**config.mk**
```make
export PLATFORM = asap7
export DESIGN_NAME = sensor_init_sequencer
export DESIGN_NICKNAME = d
export VERILOG_FILES = /design/src/rtl/sensor_init_pkg.sv /design/src/rtl/init_delay_timer.sv /design/src/rtl/sensor_init_sequencer.sv
export SDC_FILE = /design/constraint.sdc
export NUM_CORES = 1
export LEC_CHECK = 0
export BUFFER_PORTS_ARGS = -buffer_cell BUFx2_ASAP7_75t_R
export CAP_MARGIN = 15
export CORE_MARGIN = 0.5
export CORE_UTILIZATION = 53
export CORNER = WC
export CTS_BUF_LIST = BUFx4_ASAP7_75t_R BUFx8_ASAP7_75t_R
export DETAILED_ROUTE_END_ITERATION = 8
export PLACE_DENSITY = 0.91
export SYNTH_ARGS = -nofsm -noshare
export SYNTH_HDL_FRONTEND = slang
export SYNTH_SLANG_ARGS = --single-unit
```
**constraint.sdc**
```tcl
# times in ps, capacitances in fF
create_clock -name clk -period 450 [get_ports clk]
set_clock_uncertainty 15 [all_clocks]
set_input_delay 45 -clock clk [delete_from_list [all_inputs] [get_ports clk]]
set_output_delay 45 -clock clk [all_outputs]
set_load 1 [all_outputs]
```
**src/rtl/sensor_init_pkg.sv**
```systemverilog
// rtl/sensor_init_pkg.sv - shared types, widths and defaults for the sensor init sequencer
package sensor_init_pkg;

    localparam int ROM_AW = 9;

    localparam int DEF_TABLE_LEN      = 512;
    localparam int DEF_STARTUP_CYCLES = 1000000;
    localparam int DEF_SETTLE_CYCLES  = 16;
    localparam int DEF_MAX_RETRY      = 3;

    typedef enum logic [3:0] {
        S_IDLE,
        S_PWRUP,
        S_ROM_REQ,
        S_ROM_WAIT,
        S_ISSUE,
        S_WAIT_DONE,
        S_SETTLE,
        S_DONE,
        S_FAIL
    } state_t;

    typedef struct packed {
        logic [7:0] addr;
        logic [7:0] data;
    } cmd_t;

    // Bits needed to hold n-1 (a down-count loaded with n-1), never less than one.
    function automatic int cnt_width(input int n);
        return (n < 2) ? 1 : $clog2(n);
    endfunction

    localparam int STARTUP_W = cnt_width(DEF_STARTUP_CYCLES);
    localparam int SETTLE_W  = cnt_width(DEF_SETTLE_CYCLES);
    localparam int RETRY_W   = cnt_width(DEF_MAX_RETRY + 1);

endpackage

```
**src/rtl/init_delay_timer.sv**
```systemverilog
// rtl/init_delay_timer.sv - loadable down-counter with a one-cycle expiry pulse
module init_delay_timer #(
    parameter int W = 4
) (
    input  logic         clk,
    input  logic         reset,
    input  logic         load,
    input  logic [W-1:0] load_val,
    output logic         expired
);

    logic [W-1:0] count;
    logic         running;

    // Loading n-1 yields an expiry on the n-th cycle after the load.
    always_ff @(posedge clk or posedge reset) begin
        if (reset) begin
            count   <= '0;
            running <= 1'b0;
        end else if (load) begin
            count   <= load_val;
            running <= 1'b1;
        end else if (running) begin
            if (count == '0) begin
                running <= 1'b0;
            end else begin
                count <= count - 1'b1;
            end
        end
    end

    assign expired = running && (count == '0);

endmodule

```
**src/rtl/sensor_init_sequencer.sv**
```systemverilog
// rtl/sensor_init_sequencer.sv - walks the sensor init pROM and issues one register write per word
module sensor_init_sequencer
    import sensor_init_pkg::*;
#(
    parameter int TABLE_LEN      = DEF_TABLE_LEN,
    parameter int STARTUP_CYCLES = DEF_STARTUP_CYCLES,
    parameter int SETTLE_CYCLES  = DEF_SETTLE_CYCLES,
    parameter int MAX_RETRY      = DEF_MAX_RETRY
) (
    input  logic              clk,
    input  logic              reset,
    input  logic              start,
    output logic [ROM_AW-1:0] rom_ad,
    output logic              rom_ce,
    output logic              rom_oce,
    input  logic [15:0]       rom_dout,
    output logic              wr_valid,
    input  logic              wr_ready,
    output logic [7:0]        wr_reg,
    output logic [7:0]        wr_data,
    input  logic              wr_done,
    input  logic              wr_nack,
    output logic              busy,
    output logic              done,
    output logic              error,
    output logic [ROM_AW-1:0] err_index
);

    localparam int TW = (cnt_width(STARTUP_CYCLES) > cnt_width(SETTLE_CYCLES)) ?
                        cnt_width(STARTUP_CYCLES) : cnt_width(SETTLE_CYCLES);
    localparam int RW = cnt_width(MAX_RETRY + 1);

    localparam logic [TW-1:0]     PWRUP_LOAD  = TW'(STARTUP_CYCLES - 1);
    localparam logic [TW-1:0]     SETTLE_LOAD = TW'(SETTLE_CYCLES - 1);
    localparam logic [RW-1:0]     RETRY_LIMIT = RW'(MAX_RETRY);
    localparam logic [ROM_AW-1:0] LAST_INDEX  = ROM_AW'(TABLE_LEN - 1);

    state_t            state, state_nx;
    logic [ROM_AW-1:0] index;
    logic [RW-1:0]     retry_cnt;
    cmd_t              cmd_q;
    logic              nack_q;

    logic          load_timer, tmr_expired;
    logic [TW-1:0] load_val;
    logic          restart, advance, retry, capture, latch_nack, set_err;

    init_delay_timer #(.W(TW)) u_timer (
        .clk      (clk),
        .reset    (reset),
        .load     (load_timer),
        .load_val (load_val),
        .expired  (tmr_expired)
    );

    always_ff @(posedge clk or posedge reset) begin
        if (reset) begin
            state <= S_IDLE;
        end else begin
            state <= state_nx;
        end
    end

    always_comb begin
        state_nx   = state;
        load_timer = 1'b0;
        load_val   = SETTLE_LOAD;
        restart    = 1'b0;
        advance    = 1'b0;
        retry      = 1'b0;
        capture    = 1'b0;
        latch_nack = 1'b0;
        set_err    = 1'b0;
        rom_ce     = (state == S_ROM_REQ);
        wr_valid   = (state == S_ISSUE);
        done       = (state == S_DONE);
        error      = (state == S_FAIL);
        busy       = !(state == S_IDLE || state == S_DONE || state == S_FAIL);

        case (state)
            S_IDLE, S_DONE, S_FAIL: begin
                if (start) begin
                    restart    = 1'b1;
                    load_timer = 1'b1;
                    load_val   = PWRUP_LOAD;
                    state_nx   = S_PWRUP;
                end
            end
            S_PWRUP:    if (tmr_expired) state_nx = S_ROM_REQ;
            S_ROM_REQ:  state_nx = S_ROM_WAIT;
            S_ROM_WAIT: begin
                capture  = 1'b1;
                state_nx = S_ISSUE;
            end
            S_ISSUE:    if (wr_ready) state_nx = S_WAIT_DONE;
            S_WAIT_DONE: begin
                if (wr_done) begin
                    latch_nack = 1'b1;
                    load_timer = 1'b1;
                    state_nx   = S_SETTLE;
                end
            end
            S_SETTLE: begin
                if (tmr_expired) begin
                    if (!nack_q) begin
                        if (index == LAST_INDEX) begin
                            state_nx = S_DONE;
                        end else begin
                            advance  = 1'b1;
                            state_nx = S_ROM_REQ;
                        end
                    end else if (retry_cnt < RETRY_LIMIT) begin
                        // Re-issue the captured word; the ROM is not read again.
                        retry    = 1'b1;
                        state_nx = S_ISSUE;
                    end else begin
                        set_err  = 1'b1;
                        state_nx = S_FAIL;
                    end
                end
            end
            default: state_nx = S_IDLE;
        endcase
    end

    always_ff @(posedge clk or posedge reset) begin
        if (reset) begin
            index     <= '0;
            retry_cnt <= '0;
            cmd_q     <= '0;
            nack_q    <= 1'b0;
            err_index <= '0;
        end else begin
            if (restart) begin
                index     <= '0;
                retry_cnt <= '0;
                err_index <= '0;
            end
            if (advance) begin
                index     <= index + 1'b1;
                retry_cnt <= '0;
            end
            if (retry)      retry_cnt <= retry_cnt + 1'b1;
            if (capture)    cmd_q     <= cmd_t'(rom_dout);
            if (latch_nack) nack_q    <= wr_nack;
            if (set_err)    err_index <= index;
        end
    end

    assign rom_ad  = index;
    assign rom_oce = 1'b1;
    assign wr_reg  = cmd_q.addr;
    assign wr_data = cmd_q.data;

endmodule
```
Word level (Yosys, flattened, before mapping)
Index checks and enable logic that the tools add are counted.

word-level totals
  word-level logic and storage cells = 82
  register bits = 62

operators by class
  magnitude comparators = 1
  $add $sub $neg = 3
  equality and inequality tests = 15
  reduce and logical (&&, ||, !) cells = 13
  multiplexer cells = 41

operator list
  kind                                                                  count
  20-bit 2-to-1 mux                                                     5
  4-bit 2-to-1 mux                                                      7
  4-bit one-hot mux with 7 select lines                                 1
  9-bit 2-to-1 mux                                                      3
  20-bit logical NOT                                                    1
  1-bit 2-to-1 mux                                                      20
  20-bit by 1-bit subtractor with 20-bit output, second input constant  1
  4-bit by 3-bit == test with 1-bit output, second input constant       4
  2-bit != test, second input constant                                  5
  9-bit by 1-bit adder with 9-bit output, second input constant         1
  9-bit == test, second input constant                                  1
  4-bit by 2-bit == test with 1-bit output, second input constant       2
  2-bit 2-to-1 mux                                                      3
  2-bit nonzero test                                                    3
  5-bit AND reduction                                                   1
  4-bit by 1-bit == test with 1-bit output, second input constant       1
  4-bit == test, second input constant                                  1
  4-bit logical NOT                                                     1
  3-bit 2-to-1 mux                                                      1
  3-bit nonzero test                                                    1
  3-bit OR reduction                                                    1
  2-bit by 1-bit adder with 2-bit output, second input constant         1
  1-bit logical OR                                                      2
  2-bit less-than comparator, second input constant                     1
  5 further kinds                                                       5

Depth between registers and ports, before layout
Gate-level depths: netlist of run 1.

  depth after elaboration = 7
  mapped depth = 8
  depth with buffers taken out = 6

Cells and area by module
A second synthesis of run 1 with hierarchy kept.

second synthesis, totals
  cells, all modules = 367
  area total of the unflattened synthesis = 51.861 µm²

modules (own cells, without submodules)
  module                 seq. area each (µm²)  instances  cells an instance  area an instance (µm²)
  sensor_init_sequencer  15.542                1          226                31.274
  init_delay_timer       7.961                 1          141                20.587

Worst setup path before layout of run 1
Ideal clock, no wire load.

  kind = reg2reg
  from = reg u_timer.count[0]
  to = reg u_timer.count[1]
  required time = 395.4 ps
  buffers on the path = 2
  cell stages (with the launch flop) = 9
  slack = -57.9 ps
  arrival time = 453.2 ps
  cell sequence = DFFASRHQNx1 -> AND5x2 -> AND3x1 -> BUFx3 -> AOI21x1 -> BUFx3 -> NAND2x1 -> XNOR2x2 -> NAND2x1

between the ends
  word-level cells in the longest chain between the ends = 4
  elaborated cells on any way between the ends = 7

RTL lines
  what                                           RTL line                text
  from (decl)                                    init_delay_timer.sv:12  logic [W-1:0] count;
  from (signal assigned)                         init_delay_timer.sv:21  count <= load_val;
  from (signal assigned)                         init_delay_timer.sv:27  count <= count - 1'b1;
  20-bit by 1-bit subtractor with 20-bit output  init_delay_timer.sv:27
  20-bit 2-to-1 mux                              init_delay_timer.sv:24  if (count == '0) begin
  20-bit 2-to-1 mux                              init_delay_timer.sv:23  end else if (running) begin
  20-bit 2-to-1 mux                              init_delay_timer.sv:20  end else if (load) begin

Parallel ways exist; a longest one is shown, timed or not. The select of a mux whose other input is x is not followed.
A chain may end at the register's enable or synchronous reset.

Final worst setup path of run 1
  from = reg state[1]
  to = reg u_timer.count[2]

between the ends
  word-level cells in the longest chain between the ends = 5
  elaborated cells on any way between the ends = 11

RTL lines
  what                                                                         RTL line                     text
  from (decl)                                                                  sensor_init_sequencer.sv:38  state_t state, state_nx;
  from (signal assigned)                                                       sensor_init_sequencer.sv:60  state <= state_nx;
  4-bit by 3-bit == test with 1-bit output (tied with other cells)             sensor_init_sequencer.sv:80  case (state)
  3-bit OR reduction                                                           sensor_init_sequencer.sv:80
  1-bit one-hot mux with 2 select lines                                        sensor_init_sequencer.sv:80
  2-bit != test (no source line) / 2-bit nonzero test (equally long branches)  n/a
  2-bit AND reduction (no source line)                                         n/a

Parallel ways exist; a longest one is shown, timed or not.

==> results_tabular.tex, run 1 <==
\begin{tabular}{lr}
\hline
Metric & Value \\
\hline
\multicolumn{2}{l}{\textbf{Logic synthesis}} \\
Synth cell types & 35 \\
Largest family of logic cells by synthesized area & simple AND/OR/NAND/NOR gates \\
Area fraction in compound gates after synthesis & 0.165 \\
Sequential cell area fraction in the yosys report & 0.475 \\
Mean instance size in the synthesized netlist & 0.145 µm² \\
Area fraction in and, or, nand and nor cells after synthesis & 0.231 \\
Syn. warnings & 1 \\
Cell count after synthesis & roughly 340 \\
Proportion of register bits with asynchronous set or reset after synthesis & 1.00 \\
Synth Cell Area & 49.5 µm² \\
Largest cells by area after synthesis & DFFASRHQNx1\_ASAP7\_75t\_R, NAND2x1\_ASAP7\_75t\_R, OA21x2\_ASAP7\_75t\_R, OAI21x1\_ASAP7\_75t\_R, INVx1\_ASAP7\_75t\_R \\
Area fraction of the dominant cell type after synthesis & 0.475 \\
Number of storage elements in the synthesis netlist & 62 \\
Xor and xnor area share after synthesis & 0.0489 \\
Top flip-flop cell by instance count after synthesis & DFFASRHQNx1\_ASAP7\_75t\_R \\
Top cell type by total area after synthesis & DFFASRHQNx1\_ASAP7\_75t\_R \\
Adder-Cell Fraction of Synth Area & 0.00265 \\
\multicolumn{2}{l}{\textbf{Worst hold path}} \\
Hold Path Class & primary input to async pin \\
\multicolumn{2}{l}{\textbf{Global routing}} \\
Total gr overflow & 0 \\
Maximum number of pins on one net before global-route repair & 46 \\
Combined global-route utilization of all metal layers & 0.119 \\
Number of global-route vias before repair & $\sim$3900 \\
First-pass GRT wire length & between 1500 and 2000 µm \\
\multicolumn{2}{l}{\textbf{Drt}} \\
Via/cell ratio & 6.38 \\
Vias & between 4000 and 5000 \\
Detailed-routing wirelength on M2 & roughly 340 µm \\
Routed M4 length & slightly above 90 µm \\
Detail Route Antenna Nets & 0 \\
Drt initial violations & roughly 90 \\
Routed Wire Length & approximately 1100 µm \\
DRC viols & 0 \\
TritonRoute pass-1 iters & 4 \\
Total M3 wirelength after detailed routing & roughly 600 µm \\
Routed WL per cell & 1.70 µm \\
\multicolumn{2}{l}{\textbf{Timing}} \\
Highest attainable clock frequency & between 2 and 2.5 GHz \\
Max-slew headroom at the worst pin & 0.321 \\
Unrepaired setup endpoints after global routing & true \\
Minimum clock period & about 450 ps \\
Hold violation count in the final report & 0 \\
Share of the clock period used by the worst path & 1.01 \\
Minimum setup slack in the final design & -2.32 ps \\
Final setup fails & 4 \\
Tightest Pin Transition & 217 ps \\
Slew Viols, Final & 0 \\
\multicolumn{2}{l}{\textbf{Floorplanning}} \\
Site Rows & 35 \\
Floorplan die height & 10.7 µm \\
Die Width & around 11 µm \\
Placeable core region & slightly above 90 µm² \\
Starting utilization of the core area & 0.545 \\
Total Die Area & $\sim$110 µm² \\
Number of ports placed on the die boundary & 62 \\
\multicolumn{2}{l}{\textbf{Clock network}} \\
Clk buf depth & 2 \\
CTS buffer count & 9 \\
Clock latency of the later-clocked register in the worst-skew pair & $\sim$93 ps \\
TritonCTS clock tree & done \\
TritonCTS sink count & 62 \\
Clock-pin slew of the registers on the worst-case setup and hold paths & around 35 ps \\
Root Buffer Master & BUFx4\_ASAP7\_75t\_R \\
Maximum level of the CTS H-tree & 3 \\
\multicolumn{2}{l}{\textbf{Cells and area}} \\
Count of nets after finishing & a little under 600 \\
Filler-free cell count of the finished design & approximately 630 \\
Total inserted antenna cells & 0 \\
Max FFs per register & 20 \\
Share of final-layout standard cells stronger than drive strength 1 & 0.448 \\
Leading cell type in the layout, fill and taps excluded & BUFx2\_ASAP7\_75t\_R \\
Commonest non-fill, non-tap cells in the layout & BUFx2\_ASAP7\_75t\_R, TIEHIx1\_ASAP7\_75t\_R, DFFASRHQNx1\_ASAP7\_75t\_R \\
Register with the most flip-flops & u\_timer.count \\
Layout-stage area growth over the synthesis result & 36.3\% \\
\multicolumn{2}{l}{\textbf{Placement}} \\
DP Wirelength & roughly 700 µm \\
Placed Instances & 569 \\
Count of buffers from port buffering & 60 \\
GP Congestion & about 0.56 \\
Setup slack at placement & -17.9 ps \\
\multicolumn{2}{l}{\textbf{Critical path}} \\
Data required time at the worst endpoint & 491 ps \\
Sort of element at the end of the critical path & flip-flop \\
Peak fanout along the critical path & 10 \\
Critical path data arrival time & 494 ps \\
Category of the most critical setup path & flip-flop to flip-flop \\
Startpoint types & flip-flop \\
\multicolumn{2}{l}{\textbf{Outcome}} \\
Violations in the final reports & negative setup slack \\
Run status & finished, violations left \\
\multicolumn{2}{l}{\textbf{Pwr}} \\
Power Density & $\sim$8000 nW/µm² \\
Total power & $\sim$0.00053 W \\
Leak & 753 nW \\
Worst VDD drop & between 3 and 4 mV \\
\multicolumn{2}{l}{\textbf{Job}} \\
Max-cap violations & 0 \\
\hline
\end{tabular}
[cells in the mapped netlist, types with 2 or more instances]
library cell	count
XOR2x2_ASAP7_75t_R	4
NAND3x1_ASAP7_75t_R	2
AND4x1_ASAP7_75t_R	5
XNOR2x2_ASAP7_75t_R	10
OA21x2_ASAP7_75t_R	24
NOR2x1_ASAP7_75t_R	6
OA211x2_ASAP7_75t_R	2
OAI22x1_ASAP7_75t_R	2
NOR3x1_ASAP7_75t_R	2
OR5x1_ASAP7_75t_R	3
AND2x2_ASAP7_75t_R	11
AOI21x1_ASAP7_75t_R	6
INVx1_ASAP7_75t_R	47
AND3x1_ASAP7_75t_R	21
AND5x1_ASAP7_75t_R	5
OR3x1_ASAP7_75t_R	20
AO21x1_ASAP7_75t_R	19
NAND2x1_ASAP7_75t_R	35
BUFx2_ASAP7_75t_R	14
OR4x1_ASAP7_75t_R	3
BUFx3_ASAP7_75t_R	3
BUFx6f_ASAP7_75t_R	3
OR2x2_ASAP7_75t_R	4
DFFASRHQNx1_ASAP7_75t_R	62
OAI21x1_ASAP7_75t_R	19
[worst max-delay path, cell delays in order, from the launching register on]
cell and delay (ps):
DFFASRHQNx1_ASAP7_75t_R 109, INVx1_ASAP7_75t_R 54, OR3x1_ASAP7_75t_R 57, OR2x2_ASAP7_75t_R 40, INVx1_ASAP7_75t_R 35, NOR2x1_ASAP7_75t_R 67
NAND2x1_ASAP7_75t_R 39
[worst paths after layout]
check,start,to,slack (ps),depth (start not counted)
setup / recovery,state[1]$_DFFE_PP0P_,u_timer.count[2]$_DFFE_PP0P_,-2,6
hold / removal,reset,wr_reg[5]$_DFFE_PP0P_,8,3
setup reg to reg,state[1]$_DFFE_PP0P_,u_timer.count[2]$_DFFE_PP0P_,-2,6
hold reg to reg,retry_cnt[1]$_DFFE_PP0P_,retry_cnt[1]$_DFFE_PP0P_,82,1
max in group asynchronous,reset,err_index[1]$_DFFE_PP0P_,272,4
min in group clk,rom_dout[4],wr_data[4]$_DFFE_PP0P_,16,4
[layout make-up]
| class | count | area [µm²] |
|---|---|---|
| clock buffers | 9 | 0.919 |
| clock inverters | 7 | 0.598 |
| flip-flops and latches | 62 | 23.5 |
| tie cells | 63 | 2.76 |
| repair buffers | 163 | 12.6 |
| well taps | 70 | 2.04 |
| fillers | 381 | 23.4 |
| multi-input cells | 212 | 23.0 |
| inverters | 47 | 2.10 |
[cells by family after synthesis]
kind of cell | count (synthesis)
AOI/OAI and AO/OA | 76
other | 1
adders and majority gates | 1
DFF | 62
buffers and inverters | 67
xor gates and xnor gates | 15
and+or+nand+nor | 120
[layer usage]
metal  track usage  up-vias
M2           0.250     2188
M6               0        0
M1               -     1500
M3           0.264      285
M7               0        -
M5          0.0453        2
M4          0.0235       65
[power by group]
part	switching, W	total [W]	internal, W
Combinational	0.000121	0.000262	0.000140
Clock	0.0000526	0.0000871	0.0000344
Sequential	0.0000286	0.000184	0.000155
Total	0.000202	0.000532	0.000330
[metrics by stage]
step / util / area (µm²) / hold slack, ps / TNS [ps]
3_5_place_dp: 0.677 / 61.5 / 70.5 / -158
6_report: 0.743 / 67.5 / 8.39 / -4.87
4_1_cts: 0.732 / 66.5 / 11.8 / 0
2_1_floorplan: - / 52.5 / 44.8 / -520
3_3_place_gp: 0.677 / 61.5 / 70.4 / -35.4
5_1_grt: 0.743 / 67.5 / 13.2 / -127
[timing repair]
item / 4_1_cts / 5_1_grt
gates resized for setup: 6 / 13
endpoints found under the setup margin: 27 / 33
hold endpoints to repair: 61 / 0
hold buffers: 35 / 0
pin swaps: 5 / 3
setup buffers: 6 / 7
(Power assumes the default switching activity.)
==> run 2, diff against run 1 <==
ABC_AREA = 1   (was not set)
CORE_UTILIZATION = 54   (was 53)
TNS_END_PERCENT = 10   (was not set)
==> run 2 against run 1 <==
The flow still finishes with violations (negative setup slack). Cell count up 6.6%. Via count is 4.8% higher. Clock power fell by 6.3%. Global-route usage hardly changed. Largest cell class is now multi-input combinational cells.
==> results_tabular.tex, run 2 <==
\begin{tabular}{lr}
\hline
Metric & Value \\
\hline
\multicolumn{2}{l}{\textbf{Timing}} \\
Minimum setup slack in the final design & -2.00 ps (+0.319 ps) \\
Share of the clock period used by the worst path & 1.00 (about the same) \\
Worst Hold Margin & 2.56 ps (-5.83 ps) \\
Highest attainable clock frequency & 2.21 GHz (about the same) \\
Final setup fails & 5 (+1) \\
Max-slew headroom at the worst pin & 0.500 (+0.179) \\
Tightest Pin Transition & 160 ps (-57.4 ps) \\
Slew Viols, Final & 0 (unchanged) \\
Hold violation count in the final report & 0 (unchanged) \\
Accumulated negative setup slack & -4.19 ps (+0.686 ps) \\
Unrepaired setup endpoints after global routing & true \\
Minimum clock period & 452 ps (-0.319 ps) \\
\multicolumn{2}{l}{\textbf{Placement}} \\
Count of buffers from port buffering & 60 (unchanged) \\
Setup slack at placement & -4.83 ps (+13.1 ps) \\
GP Congestion & 0.552 (-1.5\%) \\
DP Wirelength & 821 µm (+20\%) \\
Placed Instances & 626 (+10\%) \\
\multicolumn{2}{l}{\textbf{Logic synthesis}} \\
Sequential cell area fraction in the yosys report & 0.439 (-0.0353) \\
Largest cells by area after synthesis & DFFASRHQNx1\_ASAP7\_75t\_R, OAI21x1\_ASAP7\_75t\_R, NAND2x1\_ASAP7\_75t\_R, INVx1\_ASAP7\_75t\_R, AND3x1\_ASAP7\_75t\_R \\
Synth cell types & 27 (-23\%) \\
Area fraction of the dominant cell type after synthesis & 0.439 (-0.0353) \\
Top cell type by total area after synthesis & DFFASRHQNx1\_ASAP7\_75t\_R \\
Syn. warnings & 1 (unchanged) \\
Top flip-flop cell by instance count after synthesis & DFFASRHQNx1\_ASAP7\_75t\_R \\
Synth Cell Area & 53.5 µm² (+8.0\%) \\
Number of storage elements in the synthesis netlist & 62 (unchanged) \\
Most instantiated library cell after synthesis & INVx1\_ASAP7\_75t\_R \\
Most common library cells after synthesis & INVx1\_ASAP7\_75t\_R, DFFASRHQNx1\_ASAP7\_75t\_R, NAND2x1\_ASAP7\_75t\_R \\
Proportion of register bits with asynchronous set or reset after synthesis & 1.00 (unchanged) \\
Mean instance size in the synthesized netlist & 0.135 µm² (-6.7\%) \\
Cell count after synthesis & 396 (+16\%) \\
\multicolumn{2}{l}{\textbf{Critical path}} \\
Data required time at the worst endpoint & 498 ps (+7 ps) \\
Peak fanout along the critical path & 7 (-3) \\
Startpoint types & flip-flop \\
Sort of element at the end of the critical path & flip-flop \\
Delay of the slowest critical-path stage & 105 ps (-3 ps) \\
Critical path data arrival time & 500 ps (+6 ps) \\
Worst path cell trace & NAND2x1 -> NOR2x1 -> NAND2x2 -> NOR2x2 -> NAND2x2 -> AND2x2 -> NAND2x1 -> AND2x2 -> NOR2x1 \\
Critical path's slowest cell & DFFASRHQNx1\_ASAP7\_75t\_R \\
Category of the most critical setup path & flip-flop to flip-flop \\
\multicolumn{2}{l}{\textbf{Clock network}} \\
Maximum level of the CTS H-tree & 3 (unchanged) \\
Clk buf depth & 2 (unchanged) \\
TritonCTS sink count & 62 (unchanged) \\
Root Buffer Master & BUFx4\_ASAP7\_75t\_R \\
Clock-pin slew of the registers on the worst-case setup and hold paths & 33 ps (-2 ps) \\
CTS buffer count & 9 (unchanged) \\
TritonCTS clock tree & done \\
Clock latency of the later-clocked register in the worst-skew pair & 93 ps (about the same) \\
\multicolumn{2}{l}{\textbf{Worst hold path}} \\
Hold Path Class & primary input to flip-flop \\
\multicolumn{2}{l}{\textbf{Drt}} \\
Via/cell ratio & 6.27 (-1.7\%) \\
DRC viols & 0 (unchanged) \\
Drt initial violations & 78 (-11\%) \\
Detail Route Antenna Nets & 0 (unchanged) \\
Vias & 4233 (+4.8\%) \\
Routed Wire Length & 1120 µm (+3.9\%) \\
TritonRoute pass-1 iters & 4 (unchanged) \\
Routed WL per cell & 1.66 µm (-2.6\%) \\
\multicolumn{2}{l}{\textbf{Job}} \\
Max-cap violations & 0 (unchanged) \\
\multicolumn{2}{l}{\textbf{Pwr}} \\
Leak & 807 nW (+7.2\%) \\
Power Density & 7280 nW/µm² (-7.7\%) \\
Worst VDD drop & 3.85 mV (+25\%) \\
\multicolumn{2}{l}{\textbf{Floorplanning}} \\
Total Die Area & 120 µm² (+5.5\%) \\
Starting utilization of the core area & 0.557 (+0.0118) \\
Site Rows & 36 (+2.9\%) \\
Floorplan die height & 11.0 µm (+2.7\%) \\
Die Width & 11.0 µm (+2.7\%) \\
Number of ports placed on the die boundary & 62 (unchanged) \\
Placeable core region & 96.1 µm² (+5.7\%) \\
\multicolumn{2}{l}{\textbf{Cells and area}} \\
Layout-stage area growth over the synthesis result & 30.3\% \\
Total inserted antenna cells & 0 (unchanged) \\
Commonest non-fill, non-tap cells in the layout & BUFx2\_ASAP7\_75t\_R, INVx1\_ASAP7\_75t\_R, TIEHIx1\_ASAP7\_75t\_R \\
Max FFs per register & 20 (unchanged) \\
Count of nets after finishing & 621 (+7.1\%) \\
Register with the most flip-flops & u\_timer.count \\
Leading cell type in the layout, fill and taps excluded & BUFx2\_ASAP7\_75t\_R \\
Share of final-layout standard cells stronger than drive strength 1 & 0.350 (-0.0977) \\
Filler-free cell count of the finished design & 675 (+6.6\%) \\
Number of fill cells in the layout & 394 (+3.4\%) \\
\multicolumn{2}{l}{\textbf{Outcome}} \\
Run status & finished, violations left \\
Violations in the final reports & negative setup slack \\
\multicolumn{2}{l}{\textbf{Global routing}} \\
Number of global-route vias before repair & 4155 (+7.4\%) \\
Combined global-route utilization of all metal layers & 0.120 (+0.000325) \\
First-pass GRT wire length & 1870 µm (+8.9\%) \\
Maximum number of pins on one net before global-route repair & 35 (-24\%) \\
Total gr overflow & 0 (unchanged) \\
\hline
\end{tabular}
[run 2: changes by cell type after synthesis, moves of 15 or more]
cell | previous run | this run
OAI21x1_ASAP7_75t_R | 19 | 42
INVx1_ASAP7_75t_R | 47 | 67
NOR2x1_ASAP7_75t_R | 6 | 28
OA21x2_ASAP7_75t_R | 24 | 9
[run 2: power breakdown]
part	internal [W]	total [W]	switching (W)	leakage, nW
Sequential	0.000149	0.000171	0.0000219	134
Combinational	0.000115	0.000255	0.000139	651
Clock	0.0000325	0.0000816	0.0000491	21.9
Total	0.000297	0.000508	0.000210	807
[run 2: cell families (layout without fill, tap and decap cells)]
| kind of cell | Yosys count | count (layout) | share of synthesized area |
|---|---|---|---|
| xor+xnor | 9 | 9 | 0.0270 |
| other cells | 1 | 63 | 0.000818 |
| buf+inv | 78 | 223 | 0.0695 |
| flops | 62 | 62 | 0.439 |
| compound gates | 95 | 95 | 0.192 |
| simple gates | 151 | 151 | 0.271 |
[run 2: area by class of cell]
type,count,area (µm²),share of cell area
inverters,71,3.27,0.0468
clock buffers,9,0.919,0.0132
flip-flops and latches,62,23.5,0.337
well taps,72,2.10,0.0301
tie cells,63,2.76,0.0395
multi-input cells,255,26.4,0.379
clock inverters,6,0.467,0.00669
repair buffers,137,10.3,0.148
[run 2: repair_timing]
action,CTS,global route
setup buffers,7,6
endpoints found under the setup margin,16,40
resized for setup,1,6
pin swaps,7,10
hold endpoints to repair,50,0
gates cloned,0,1
hold buffers,20,0
[run 2: worst paths after layout]
kind	to	start	slack [ps]	cells past startpoint
max reg2reg	u_timer.count[15]$_DFFE_PP0P_	u_timer.count[5]$_DFFE_PP0P_	-2	9
max in group asynchronous	u_timer.count[4]$_DFFE_PP0P_	reset	243	5
min	u_timer.count[18]$_DFFE_PP0P_	start	3	5
min reg2reg	err_index[7]$_DFFE_PP0P_	err_index[7]$_DFFE_PP0P_	68	1
max	u_timer.count[15]$_DFFE_PP0P_	u_timer.count[5]$_DFFE_PP0P_	-2	9
min in group asynchronous	err_index[7]$_DFFE_PP0P_	reset	22	4
[run 2: per-layer routing]
metal / vias up / global-route usage / routed length [µm]
M1: 1598 / - / -
M2: 2332 / 0.243 / 352
M3: 264 / 0.272 / 629
M4: 39 / 0.0363 / 114
M5: 0 / 0.0276 / 24
M6: 0 / 0 / 0
M7: - / 0 / 0
[run 2: critical path: cells and delay by family (launching register included)]
family | cells | cell delay (ps)
flops | 1 | 105
simple gates | 9 | 302
[run 2: through the flow]
step	total power (W)	util	instance area, µm²
2_1_floorplan	0.000354	-	56.3
3_3_place_gp	0.000406	0.683	65.6
3_5_place_dp	0.000412	0.683	65.6
4_1_cts	0.000498	0.719	69.0
5_1_grt	0.000525	0.726	69.7
6_report	0.000508	0.726	69.7
==> run 3, diff against run 2 <==
BUFFER_PORTS_ARGS = not set   (was -buffer_cell BUFx2_ASAP7_75t_R)
CORE_UTILIZATION = 59   (was 54)
DONT_BUFFER_PORTS = 1   (was not set)
REMOVE_ABC_BUFFERS = 1   (was not set)
==> run 3 against run 2 <==
The flow still finishes with violations (negative setup slack). Hold slack improved by 5.4 ps. Via count fell by 4.1%. Core utilization rose by 2.6 points. Critical path type unchanged. Largest cell class unchanged. Highest routed layer unchanged.
==> results_tabular.tex, run 3 (synthesis gave the netlist of run 2 again) <==
\begin{tabular}{lr}
\hline
Metric & Value \\
\hline
\multicolumn{2}{l}{\textbf{Cells and area}} \\
Filler-free cell count of the finished design & 635 (-5.9\%) \\
Area used by multi-input combinational logic & 26.5 µm² (+0.33\%) \\
Number of fill cells in the layout & 343 (-13\%) \\
Leading cell type in the layout, fill and taps excluded & BUFx2\_ASAP7\_75t\_R \\
Max FFs per register & 20 (unchanged) \\
Layout-stage area growth over the synthesis result & 25.5\% \\
Total inserted antenna cells & 0 (unchanged) \\
Share of final-layout standard cells stronger than drive strength 1 & 0.310 (-0.0402) \\
Utilization after layout & 0.752 (+0.0260) \\
Combined flip-flop and latch cell area & 23.5 µm² (unchanged) \\
Count of nets after finishing & 583 (-6.1\%) \\
Commonest non-fill, non-tap cells in the layout & BUFx2\_ASAP7\_75t\_R, INVx1\_ASAP7\_75t\_R, TIEHIx1\_ASAP7\_75t\_R \\
Register with the most flip-flops & u\_timer.count \\
\multicolumn{2}{l}{\textbf{Floorplanning}} \\
Starting utilization of the core area & 0.599 (+0.0421) \\
Placeable core region & 89.3 µm² (-7.0\%) \\
Floorplan die height & 10.5 µm (-3.9\%) \\
Number of ports placed on the die boundary & 62 (unchanged) \\
Die Width & 10.5 µm (-3.9\%) \\
Total Die Area & 111 µm² (-7.7\%) \\
Site Rows & 35 (-2.8\%) \\
\multicolumn{2}{l}{\textbf{Clock network}} \\
Clk buf depth & 2 (unchanged) \\
TritonCTS clock tree & done \\
Root Buffer Master & BUFx4\_ASAP7\_75t\_R \\
Maximum level of the CTS H-tree & 3 (unchanged) \\
TritonCTS sink count & 62 (unchanged) \\
CTS buffer count & 9 (unchanged) \\
Clock latency of the later-clocked register in the worst-skew pair & 90 ps (-3 ps) \\
Clock-pin slew of the registers on the worst-case setup and hold paths & 33 ps (about the same) \\
\multicolumn{2}{l}{\textbf{Placement}} \\
DP Wirelength & 756 µm (-7.9\%) \\
Placed Instances & 568 (-9.3\%) \\
GP Congestion & 0.554 (+0.44\%) \\
Count of buffers from port buffering & 0 (-100\%) \\
\multicolumn{2}{l}{\textbf{Pwr}} \\
Share of power burned in the clock network & 0.182 (+0.021) \\
Int Pwr & 0.000304 W (+2.4\%) \\
Leak & 754 nW (-6.6\%) \\
Switching Fraction & 0.407 (-0.00727) \\
Worst VDD drop & 3.86 mV (+0.10\%) \\
Part of the total power dissipated in combinational logic & 0.486 (-0.016) \\
Net Sw Power & 0.000209 W (-0.61\%) \\
Sequential share of power & 0.332 (-0.005) \\
Total power & 0.000514 W (+1.2\%) \\
Power Density & 7650 nW/µm² (+5.1\%) \\
\multicolumn{2}{l}{\textbf{Timing}} \\
Final setup fails & 2 (-3) \\
Highest attainable clock frequency & 2.18 GHz (-1.3\%) \\
Unrepaired setup endpoints after global routing & true \\
Minimum setup slack in the final design & -8.07 ps (-6.08 ps) \\
Tightest Pin Transition & 215 ps (+55.1 ps) \\
Hold violation count in the final report & 0 (unchanged) \\
Minimum clock period & 458 ps (+6.08 ps) \\
Worst Hold Margin & 7.97 ps (+5.41 ps) \\
Share of the clock period used by the worst path & 1.02 (+0.0135) \\
Slew Viols, Final & 0 (unchanged) \\
Max-slew headroom at the worst pin & 0.328 (-0.172) \\
\multicolumn{2}{l}{\textbf{Critical path}} \\
Data required time at the worst endpoint & 495 ps (-3 ps) \\
Category of the most critical setup path & flip-flop to flip-flop \\
Critical path data arrival time & 503 ps (+3 ps) \\
Worst-case register-to-register setup slack & -8 ps (-6 ps) \\
Peak fanout along the critical path & 4 (-3) \\
Sort of element at the end of the critical path & flip-flop \\
Source of the worst register-to-register timing path & state[2]\$\_DFFE\_PP0P\_ \\
Critical path origin & state[2]\$\_DFFE\_PP0P\_ \\
Startpoint types & flip-flop \\
\multicolumn{2}{l}{\textbf{Drt}} \\
DRC viols & 0 (unchanged) \\
Routed Wire Length & 1110 µm (-0.98\%) \\
Vias & 4060 (-4.1\%) \\
Routed WL per cell & 1.75 µm (+5.3\%) \\
Detail Route Antenna Nets & 0 (unchanged) \\
Via/cell ratio & 6.39 (+2.0\%) \\
TritonRoute pass-1 iters & 4 (unchanged) \\
Drt initial violations & 113 (+45\%) \\
\multicolumn{2}{l}{\textbf{Outcome}} \\
Violations in the final reports & negative setup slack \\
Run status & finished, violations left \\
\multicolumn{2}{l}{\textbf{Global routing}} \\
Total gr overflow & 0 (unchanged) \\
Number of global-route vias before repair & 3861 (-7.1\%) \\
First-pass GRT wire length & 1800 µm (-3.3\%) \\
Maximum number of pins on one net before global-route repair & 33 (-5.7\%) \\
Combined global-route utilization of all metal layers & 0.128 (+0.00844) \\
\multicolumn{2}{l}{\textbf{Worst hold path}} \\
Hold Path Class & primary input to flip-flop \\
Startpoint of the lowest-slack hold path & wr\_done \\
\multicolumn{2}{l}{\textbf{Job}} \\
Max-cap violations & 0 (unchanged) \\
\hline
\end{tabular}
## run 3: power by group through the flow
stage	registers [W]	logic [W]	clock network [W]
floorplan	0.000173	0.000178	0
global placement	0.000171	0.000216	0
detailed placement	0.000172	0.000221	0
CTS	0.000170	0.000233	0.0000934
global route	0.000172	0.000260	0.0000990
finish	0.000171	0.000250	0.0000934
## run 3: layout make-up
cell class	instances	share of cell area
clock buffer	12	0.0215
clock inverter	3	0.00326
inverter	71	0.0489
multi-input combinational	255	0.395
sequential	62	0.350
tap	70	0.0304
tie	63	0.0410
timing repair buffer	99	0.110
## run 3: per-stage QoR
step	cell area (µm²)	setup TNS [ps]	setup WS, ps
detailed placement	61.3	-161	-11.9
global placement	61.3	-6.02	-1.96
global route	67.1	-212	-16.9
CTS	66.0	-4.19	-4.11
finish	67.1	-8.29	-8.07
floorplan	55.7	-1425	-56.0
## run 3: worst paths after layout
path                                       endpoint  depth (start not counted)
max                           rom_ad[0]$_DFFE_PP0P_                          8
min                            state[3]$_DFFE_PP0P_                          4
max reg2reg                   rom_ad[0]$_DFFE_PP0P_                          8
min reg2reg                err_index[0]$_DFFE_PP0P_                          1
max in group asynchronous     wr_reg[1]$_DFFE_PP0P_                          4
min in group asynchronous      state[0]$_DFFE_PP0P_                          4
## run 3: per-layer routing
layer  track usage  routed length [µm]  vias to the layer above
M6               0                   0                        0
M3           0.272                 584                      352
M1               -                   -                     1521
M2           0.281                 339                     2124
M4          0.0327                 132                       63
M7               0                   0                        -
M5          0.0412                  54                        0
## run 3: worst max-delay path, stage by stage, from the launching register on
cell	delay, ps
DFFASRHQNx1_ASAP7_75t_R	119
NOR2x1_ASAP7_75t_R	43
AND3x2_ASAP7_75t_R	61
NAND2x1_ASAP7_75t_R	32
AOI21x1_ASAP7_75t_R	44
NAND2x2_ASAP7_75t_R	25
BUFx2_ASAP7_75t_R	37
NAND2x1_ASAP7_75t_R	17
OA21x2_ASAP7_75t_R	34
## run 3: repair_timing
| item | CTS | global route |
|---|---|---|
| pin swaps | 2 | 9 |
| resized for setup | 4 | 9 |
| hold endpoints to repair | 53 | 1 |
| setup buffers | 1 | 10 |
| hold buffers | 40 | 1 |
| setup endpoints to repair | 19 | 41 |
